[src/rtl/otter_intc.sv]
// -----------------------------------------------------------------------------
// otter_intc -- multi-source interrupt controller for the OTTER MCU.
//
// Rising edges on the peripheral lines are latched as pending. The lowest
// numbered source that is both pending and enabled wins arbitration. The
// controller raises `intr` until the MCU reports `int_taken`. It then holds
// the winning ID in CAUSE until software writes that ID to ACK.
//
// Ports:
//   clk, rst_n   clock (rising edge), synchronous active-low reset
//   irq_src      peripheral interrupt lines (level in, edge detected)
//   int_taken    one-cycle pulse when the MCU enters its interrupt state
//   intr         interrupt request to the MCU
//   iobus_addr   MMIO address
//   iobus_out    MMIO write data
//   iobus_wr     MMIO write strobe
//   rd_data      register read data, zero outside the window
//   rd_hit       iobus_addr lies inside the 4-word register window
//
// Register window (byte offsets from BASE_ADDR):
//   0x0 PENDING (RO), 0x4 ENABLE (RW), 0x8 CAUSE (RO: bit31 valid,
//   bits[4:0] ID), 0xC ACK (WO: write the source ID to clear it, reads 0)
// -----------------------------------------------------------------------------
module otter_intc #(
  parameter int          N_SRC     = 8,
  parameter logic [31:0] BASE_ADDR = 32'h1100_0100
) (
  input  logic             clk,
  input  logic             rst_n,
  input  logic [N_SRC-1:0] irq_src,
  input  logic             int_taken,
  output logic             intr,
  input  logic [31:0]      iobus_addr,
  input  logic [31:0]      iobus_out,
  input  logic             iobus_wr,
  output logic [31:0]      rd_data,
  output logic             rd_hit
);

  typedef enum logic [1:0] {
    IDLE    = 2'd0,
    REQ     = 2'd1,
    SERVICE = 2'd2
  } state_t;

  typedef enum logic [1:0] {
    REG_PENDING = 2'd0,
    REG_ENABLE  = 2'd1,
    REG_CAUSE   = 2'd2,
    REG_ACK     = 2'd3
  } reg_sel_t;

  state_t           state;
  logic [N_SRC-1:0] prev;
  logic [N_SRC-1:0] pending;
  logic [N_SRC-1:0] enable;
  logic             cause_valid;
  logic [4:0]       cause_id;

  // ---------------------------------------------------------------------------
  // Address decode. Subtracting the base keeps the decode correct for any
  // word-aligned base, even one that is not 16-byte aligned.
  // ---------------------------------------------------------------------------
  logic [31:0] offset;
  reg_sel_t    reg_sel;
  logic        en_wr;
  logic        ack_wr;
  logic [4:0]  ack_id;

  assign offset  = iobus_addr - BASE_ADDR;
  assign rd_hit  = (offset[31:4] == 28'd0);
  assign reg_sel = reg_sel_t'(offset[3:2]);
  assign en_wr   = iobus_wr && rd_hit && (reg_sel == REG_ENABLE);
  assign ack_wr  = iobus_wr && rd_hit && (reg_sel == REG_ACK);
  assign ack_id  = iobus_out[4:0];

  // Only the low bits of the write data and the word part of the offset
  // matter. The remaining bits are consumed here on purpose.
  logic unused_ok;
  assign unused_ok = ^{iobus_out, offset[1:0]};

  // ---------------------------------------------------------------------------
  // Edge detect, acknowledge mask and arbitration.
  // ---------------------------------------------------------------------------
  logic [N_SRC-1:0] rise;
  logic [N_SRC-1:0] ack_clr;
  logic [N_SRC-1:0] req_vec;
  logic [4:0]       winner;

  assign rise    = irq_src & ~prev;
  assign req_vec = pending & enable;

  // NOTE: every combinational output gets a default before any conditional
  // assignment, so no path through the block can leave it holding a value
  // (which would infer a latch).
  always_comb begin
    ack_clr = '0;
    // IDs at or above N_SRC match no bit, so they are ignored naturally.
    for (int i = 0; i < N_SRC; i++) begin
      ack_clr[i] = ack_wr && (ack_id == 5'(i));
    end
  end

  // Scan from the top down so that the lowest set index is assigned last.
  always_comb begin
    winner = '0;
    for (int i = N_SRC - 1; i >= 0; i--) begin
      if (req_vec[i]) winner = 5'(i);
    end
  end

  // ---------------------------------------------------------------------------
  // State, pending/enable registers and CAUSE.
  // ---------------------------------------------------------------------------
  // NOTE: sequential state uses non-blocking assignments only. Every register
  // then samples pre-edge values, whatever order the statements appear in.
  always_ff @(posedge clk) begin
    if (!rst_n) begin
      state       <= IDLE;
      prev        <= '1;  // lines held high through reset do not count as edges
      pending     <= '0;
      enable      <= '0;
      cause_valid <= 1'b0;
      cause_id    <= '0;
    end else begin
      prev    <= irq_src;
      // A new edge overrides a simultaneous acknowledge of the same bit.
      pending <= (pending & ~ack_clr) | rise;
      if (en_wr) enable <= iobus_out[N_SRC-1:0];

      unique case (state)
        IDLE: begin
          if (|req_vec) state <= REQ;
        end
        REQ: begin
          if (int_taken) begin
            cause_valid <= 1'b1;
            cause_id    <= winner;
            state       <= SERVICE;
          end else if (req_vec == '0) begin
            state <= IDLE;
          end
        end
        SERVICE: begin
          if (ack_wr && (ack_id == cause_id)) begin
            cause_valid <= 1'b0;
            state       <= IDLE;
          end
        end
        default: state <= IDLE;
      endcase
    end
  end

  assign intr = (state == REQ);

  // ---------------------------------------------------------------------------
  // Read mux. Reads have no side effects.
  // ---------------------------------------------------------------------------
  always_comb begin
    rd_data = '0;
    if (rd_hit) begin
      unique case (reg_sel)
        REG_PENDING: rd_data = 32'(pending);
        REG_ENABLE:  rd_data = 32'(enable);
        REG_CAUSE:   rd_data = {cause_valid, 26'd0, cause_id};
        default:     rd_data = '0;
      endcase
    end
  end

endmodule
[config.mk]
export PLATFORM = ihp-sg13g2
export DESIGN_NAME = otter_intc
export DESIGN_NICKNAME = d
export VERILOG_FILES = /design/src/rtl/otter_intc.sv
export SDC_FILE = /design/constraint.sdc
export NUM_CORES = 1
export LEC_CHECK = 0
export BUFFER_PORTS_ARGS = -buffer_cell sg13g2_buf_2
export CAP_MARGIN = 10
export CORE_UTILIZATION = 35
export DETAILED_ROUTE_END_ITERATION = 7
export HOLD_SLACK_MARGIN = 0.03
export MAX_ROUTING_LAYER = Metal4
export PLACE_DENSITY = 0.69
export REMOVE_ABC_BUFFERS = 1
export SKIP_LAST_GASP = 1
export SLEW_MARGIN = 20
export SYNTH_ARGS = -nofsm -noshare
export SYNTH_HDL_FRONTEND = slang
export SYNTH_SLANG_ARGS = --single-unit
[constraint.sdc]
create_clock -name clk -period 1.2 [get_ports clk]
set_clock_uncertainty 0.2 [all_clocks]
set_input_delay 0.06 -clock clk [delete_from_list [all_inputs] [get_ports clk]]
set_output_delay 0.06 -clock clk [all_outputs]
set_load 0.005 [all_outputs]
======== Word level (Yosys, flattened, before mapping) ========
Index checks and enable logic that the tools add are counted.
storage, ports and cells
  bits in latches ......................... 0
  memory bits (read-only) ................. 0
  input port bits ......................... 76
  output and inout bits ................... 34
  word-level logic and storage cells ...... 70
  bits in writable memories ............... 0
  register bits after elaboration ......... 32
  memories kept ........................... 0
operators by class
  bitwise operators ....................... 6
  shift-type cells ........................ 0
  $mul .................................... 0
  $add $sub $neg .......................... 1
  magnitude comparators ................... 0
  div/mod/pow operators ................... 0
  equality and inequality tests ........... 17
  mux-type cells .......................... 18
  reductions and logical operators ........ 22
operator list
  operator                                                               number
  32-bit one-hot mux with 3 select lines                                 1
  5-bit two-way mux                                                      7
  32-bit two-way mux                                                     1
  32-bit by 29-bit subtractor with 32-bit output, second input constant  1
  28-bit zero test                                                       1
  8-bit AND                                                              3
  5-bit by 3-bit == test with 1-bit output, second input constant        4
  8-bit inverter                                                         2
  1-bit logical AND                                                      12
  5-bit by 2-bit == test with 1-bit output, second input constant        2
  8-bit zero test                                                        1
  2-bit two-way mux                                                      4
  8-bit bitwise OR                                                       1
  8-bit OR reduction                                                     1
  2-bit == test, second input constant                                   3
  2-bit != test, second input constant                                   3
  2-bit one-hot mux with 3 select lines                                  1
  3-bit AND reduction                                                    2
  5-bit by 1-bit == test with 1-bit output, second input constant        1
  5-bit == test                                                          1
  5-bit zero test                                                        1
  2-bit by 1-bit == test with 1-bit output, second input constant        2
  2-bit zero test                                                        2
  3-bit two-way mux                                                      1
  5 further kinds                                                        6

======== Depth between registers and ports, before layout ========
Gate-level depths: netlist of run 1.
  depth in word-level cells ............... 9
  gate-level depth with buffers ........... 6
  depth with buffers taken out ............ 5

======== Worst setup path before layout of run 1 ========
OpenSTA, ideal clock, no wires.
  kind .................................... input -> output
  start point ............................. input iobus_addr[13]
  end point ............................... output rd_data[3]
  slack ................................... 0.021 ns
  path buffers ............................ 1
  required time ........................... 0.940 ns
  arrival time ............................ 0.919 ns
  stages .................................. 6
  path through ............................ or4_1 nor4_2 and4_2 buf_8 nand3b_1 nor2_1
on the way
  word-level cells in the longest chain between the ends .. 3
ends and longest elaborated chain
  element                                         line  source
  start, declared                                 33    input logic [31:0] iobus_addr,
  32-bit by 29-bit subtractor with 32-bit output  70    assign offset = iobus_addr - BASE_ADDR;
  28-bit zero test                                71    assign rd_hit = (offset[31:4] == 28'd0);
  32-bit two-way mux                              162   if (rd_hit) begin
  end, declared                                   36    output logic [31:0] rd_data,
Every way passes these cells.

======== Worst setup path after layout of run 1 ========
  start point ............................. input iobus_addr[13]
  end point ............................... output rd_data[4]
The elaborated chain is that of the path after synthesis.

==> reports/results.ini, run 1 <==
[outcome]
status = finished, violations left
violations = negative setup slack

[logic_synthesis]
synth_cell_type_count = 29
synth_area_sq_mm = 0.00335
syn_inst = 229
synth_seq_cells = 30
yosysSeqAreaShare = 0.439
yosys_warnings = 1
syn_area_per_cell_sq_um = 14.6

[timing]
slew_viol_final = 0
period_share = 1.09
layout_min_cycle_time_ns = 1.31
fmax_mhz = 761
worstMarginPinSlew_ns = 0.180
hold_slack_ns = 0.0441
hold_violations = 0
grt_setup_unrepaired = true
fanout_violations = 0
fin_ws_ns = -0.114
relSlewSlack = 0.928
setup_viol = 21
fin_setup_tns_ns = -1.14

[detailed_routing]
ant_nets = 0
post_drt_wl_per_cell_microns = 22.7
totalWireLength_microns = 8670
dr.pass1.iters = 4
num_vias = 1981
drt-initial-drc-count = 82
drc = 0
viasPerCell = 5.19

[setup_path]
path_class = primary input to primary output
r2r_start = cause_id[2]
startpoint = iobus_addr[13]
worst-path-max-fanout = 5
critical_path_required_ns = 0.94
timing.critical_path.cells = buf_16 -> or4_1 -> nor4_2 -> and4_2 -> nand3b_1 -> buf_4 -> nor2_1 -> buf_2
start_kind = primary input
cp_slowest_cell = and4_2
worst_setup_path_end_kind = primary output
cpPeakStageDelay_ns = 0.23
crit_arrival_ns = 1.05

[floorplan]
die_w_microns = 133
pin_count = 110
die_h_microns = 133
dieArea_sq_mm = 0.0176
core_sq_mm = 0.00921
nWellTaps = 0
fp-row-count = 25
start_util = 0.364

[clocking]
clk_path_buf_depth = 2
cts_tree = built
cts_buffers = 9
root_buffer = buf_4
cts_num_sinks = 30
clock_latency_ns = 0.22
htreeDepth = 3
cts.reportedPaths.clkPinSlew_ns = 0.03

[power]
vdd_drop_max_uv = 3970
powerDensity_mw_per_mm2 = 422
power.leakage_nw = 288

[cells_and_area]
diodes = 0
area_growth_pct = 50.9
nets = 458
postLayoutCoreUtil = 0.549
drive_above_1_share = 0.246
fillCellCount = 546

[placed_design]
dp_hpwl_microns = 6680
pre_cts_ws_ns = -0.194
port_buffers = 60
gp_congestion = 0.587

[global_routing]
grt_max_degree = 9
overflow = 0
antenna_found_initial = 0
grt_pass1_wl_microns = 13500
grt_pass1_vias = 2068
grt_usage = 0.0961

[job]
cap_violations = 0

[worst_hold_path]
hp-class = primary input to register
worstHoldStart = iobus_addr[29]

per-layer routing:
layer	track usage	wire length [microns]	vias to the layer above
Metal5	-	0	-
Metal4	0	235	0
Metal3	0.101	3460	38
Metal2	0.186	4970	883
Metal1	-	-	1060
synthesized netlist by cell type:
cell type	count	area (sq um)
a22oi_1	9	97.6
mux2_1	3	54.4
xnor2_1	5	72.6
and4_1	2	29.0
buf_2	1	9.07
nand3b_1	4	50.8
nand2b_1	11	99.8
nand3_1	2	18.1
and4_2	1	16.3
nor3_2	1	16.3
o21ai_1	20	181
nor4_1	6	65.3
tielo	1	7.26
nand2_1	8	58.1
and3_1	2	25.4
nor2b_1	11	99.8
or4_1	2	29.0
buf_8	2	47.2
or2_1	1	9.07
nor4_2	1	21.8
nor3_1	3	27.2
nand4_1	9	98.0
and2_1	13	118
inv_1	6	32.7
dfrbpq_1	30	1470
nor2_1	17	123
tiehi	1	7.26
a21oi_1	29	263
buf_1	28	203
layout by cell type, fill, tap and decap left out, drive strengths merged, types with 8 or more instances in the layout:
cell type	netlist	layout
a21oi	29	29
a22oi	9	9
and2	13	13
buf	31	97
dfrbpq	30	30
dlygate4sd3	0	34
inv	6	8
nand2	8	8
nand2b	11	11
nand4	9	9
nor2	17	17
nor2b	11	11
o21ai	20	20
tiehi	1	30
tielo	1	23
flip-flops by register name (all words and copies together) (netlist names):
signal,cells
enable,8
cause_valid,1
state,2
cause_id,3
prev,8
pending,8
where the power goes:
part | total (mW) | switching, mW | internal (mW)
registers | 1.37 | 0.0124 | 1.36
logic | 0.248 | 0.103 | 0.145
clock network | 0.510 | 0.232 | 0.278
total | 2.13 | 0.347 | 1.79
logic make-up (layout without fill, tap and decap cells):
| group | after synthesis | in the layout | synth area share |
|---|---|---|---|
| other cells | 2 | 53 | 0.00433 |
| compound gates | 58 | 58 | 0.162 |
| buf+inv | 37 | 139 | 0.0872 |
| mux | 3 | 3 | 0.0162 |
| xor+xnor | 5 | 5 | 0.0217 |
| simple gates | 94 | 94 | 0.270 |
| flops | 30 | 30 | 0.439 |
worst max-delay path: cells and delay by family:
family | cells | cell delay [ns]
simple gates | 5 | 0.74
buf+inv | 3 | 0.25
stage by stage:
step                      power [mW]  cells  area [sq um]
after floorplan                 1.45    249          3460
after global placement          1.55    334          4230
after detailed placement        1.55    334          4230
after CTS                       2.13    381          4980
after global routing            2.22    382          5060
final                           2.13    382          5060
worst paths after layout:
path / endpoint / slack [ns] / depth (start not counted)
worst max-delay path: rd_data[4] / -0.11 / 8
worst min-delay path: enable[0] / 0.04 / 5
worst max register to register: cause_valid / 0.16 / 4
worst min register to register: enable[7] / 0.12 / 2
layout make-up:
type | instances | area, sq um | area share
clock buffer | 9 | 131 | 0.0258
clock inverter | 2 | 10.9 | 0.00215
inverter | 6 | 38.1 | 0.00753
multi-input combinational | 160 | 1610 | 0.318
sequential | 30 | 1470 | 0.291
tie | 53 | 385 | 0.0760
timing repair buffer | 122 | 1420 | 0.280
repair_timing:
action | 4_1_cts | 5_1_grt
setup buffers | 2 | 1
hold buffers | 34 | 1
resized for setup | 7 | 13
hold endpoints to repair | 29 | 1
gates cloned | 0 | 0
pin swaps | 4 | 10
endpoints found under the setup margin | 9 | 27
(Power assumes the default switching activity.)
==> run 2: changes to the inputs <==
BUFFER_PORTS_ARGS = -buffer_cell sg13g2_buf_1   (was -buffer_cell sg13g2_buf_2)
==> run 2 against run 1 <==
- the run still ends with negative setup slack unresolved
- register-to-register slack got worse by 0.02 ns
- maximum frequency rose by 3.7%
- cell count stayed put
- clock power up 1%
- power shrank 0.93%
- critical path depth stayed put
- non-clock buffer count unchanged
- utilization down 1.1 points
- setup slack improved by 0.046 ns
- global-route usage decreased by 0.44 points
- sequential power is essentially flat
- die area did not move
==> reports/results.ini, run 2 (synthesized netlist as in run 1, its figures left out) <==
[clocking]
htreeDepth = 3  ; unchanged
cts_num_sinks = 30  ; unchanged
clk_path_buf_depth = 2  ; unchanged
clock_latency_ns = 0.21  ; about the same
cts_tree = built
root_buffer = buf_4
cts_buffers = 9  ; unchanged
cts.reportedPaths.clkPinSlew_ns = 0.04  ; about the same

[timing]
slew_viol_final = 0  ; unchanged
fmax_mhz = 789  ; +3.7%
layout_min_cycle_time_ns = 1.27  ; -0.0463 ns
fanout_violations = 0  ; unchanged
setup_viol = 13  ; -38%
grt_setup_unrepaired = true
worstMarginPinSlew_ns = 0.180  ; +0.0000496 ns
period_share = 1.06  ; -0.0386
hold_violations = 0  ; unchanged
fin_setup_tns_ns = -0.444  ; +0.700 ns
fin_ws_ns = -0.0672  ; +0.0463 ns
relSlewSlack = 0.928  ; about the same

[floorplan]
die_h_microns = 133  ; unchanged
start_util = 0.364  ; unchanged
nWellTaps = 0  ; unchanged
pin_count = 110  ; unchanged
die_w_microns = 133  ; unchanged
dieArea_sq_mm = 0.0176  ; unchanged
core_sq_mm = 0.00921  ; unchanged
fp-row-count = 25  ; unchanged

[power]
powerDensity_mw_per_mm2 = 426  ; +1.1%
power_mw = 2.11  ; -0.93%
power.leakage_nw = 290  ; +0.76%
vdd_drop_max_uv = 2930  ; -26%

[detailed_routing]
num_vias = 1929  ; -2.6%
drt-initial-drc-count = 79  ; -3.7%
dr.pass1.iters = 4  ; unchanged
post_drt_wl_per_cell_microns = 21.6  ; -5.0%
drc = 0  ; unchanged
ant_nets = 0  ; unchanged
totalWireLength_microns = 8230  ; -5.0%
viasPerCell = 5.05  ; -2.6%

[worst_hold_path]
hp-class = primary input to register

[outcome]
status = finished, violations left
violations = negative setup slack

[setup_path]
timing.critical_path.cells = buf_1 -> or4_1 -> nor4_2 -> and4_2 -> nand3b_1 -> buf_4 -> nor2_1 -> buf_1
crit_arrival_ns = 1.01  ; -0.04 ns
regToRegSetupSlack_ns = 0.14  ; -0.02 ns
worst-path-max-fanout = 5  ; unchanged
critical_path_required_ns = 0.94  ; about the same
worst_setup_path_end_kind = primary output
path_class = primary input to primary output
critPathMostFrequentCell = buf_1
worst_path_dominant_cell_family = simple AND/OR/NAND/NOR gates
cp_slowest_cell = and4_2
worst-path-buf-inv = 3  ; unchanged
start_kind = primary input
cpPeakStageDelay_ns = 0.22  ; about the same

[global_routing]
grt_use_metal2 = 0.173  ; -0.0136
use_metal3 = 0.0984  ; -0.00221
overflow = 0  ; unchanged
grt_usage = 0.0917  ; -0.00441
grt_pass1_vias = 2052  ; -0.77%
gr-usage-metal4 = 0.00187  ; +0.00187
grt_max_degree = 9  ; unchanged
antenna_found_initial = 0  ; unchanged
grt_pass1_wl_microns = 12900  ; -4.5%
top_usage_layer = Metal2

[job]
cap_violations = 0  ; unchanged

[cells_and_area]
area_growth_pct = 47.9
reg.largest.list = enable: 8 flops, pending: 8 flops, prev: 8 flops
diodes = 0  ; unchanged
nets = 458  ; unchanged
final_cell_mix = 69 x buf_1, 33 x dlygate4sd3_1, 30 x dfrbpq_1, 30 x tiehi, 29 x a21oi_1
layout_commonest_cell = buf_1
drive_above_1_share = 0.0995  ; -0.147

[placed_design]
port_buffers = 60  ; unchanged
gp_congestion = 0.590  ; +0.39%
dp_hpwl_microns = 6610  ; -1.1%

[run 2: through the flow]
stage | utilization | hold WS [ns] | setup slack (ns) | std cells | area [sq um]
global route | 0.538 | 0.0903 | -0.138 | 382 | 4960
detailed placement | 0.450 | 0.0333 | -0.204 | 335 | 4140
CTS | 0.530 | 0.0757 | -0.0834 | 382 | 4880
finish | 0.538 | 0.0724 | -0.0672 | 382 | 4960
floorplan | - | -0.0667 | -0.136 | 249 | 3460
global placement | 0.450 | 0.0292 | -0.140 | 335 | 4140
[run 2: what timing repair did]
| item | in CTS | in global routing |
|---|---|---|
| resized for setup | 10 | 14 |
| pin swaps | 4 | 9 |
| setup buffers | 3 | 1 |
| endpoints found under the setup margin | 9 | 29 |
| hold buffers | 33 | 2 |
| endpoints found under the hold margin | 29 | 2 |
[run 2: layout make-up]
type	instances	area, sq um
Clock buffer	9	131
Multi-Input combinational cell	160	1590
Fill cell	550	4250
Tie cell	53	385
Clock inverter	2	10.9
Timing Repair Buffer	122	1330
Sequential cell	30	1470
Inverter	6	38.1
[run 2: metal layers]
metal   vias up  wire [microns]
Metal1     1059               -
Metal5        -               0
Metal2      813            4480
Metal4        0             435
Metal3       57            3310
[run 2: where the power goes]
group | total, mW | internal, mW | switching [mW]
Sequential | 1.37 | 1.36 | 0.0128
Clock | 0.517 | 0.279 | 0.238
Combinational | 0.222 | 0.124 | 0.0979
Total | 2.11 | 1.76 | 0.349
[run 2: worst register-to-register path: cells and delay by family (launching register included)]
| kind | cells | stage delay [ns] |
|---|---|---|
| DFF | 1 | 0.20 |
| and+or+nand+nor | 3 | 0.34 |
| AOI/OAI and AO/OA | 2 | 0.20 |
[run 2: worst paths after layout]
| kind | start | depth (start not counted) | end |
|---|---|---|---|
| max | iobus_addr[13] | 8 | rd_data[4] |
| min | iobus_out[3] | 5 | pending[1] |
| max reg2reg | pending[3] | 5 | cause_id[2] |
| min reg2reg | enable[3] | 2 | enable[3] |
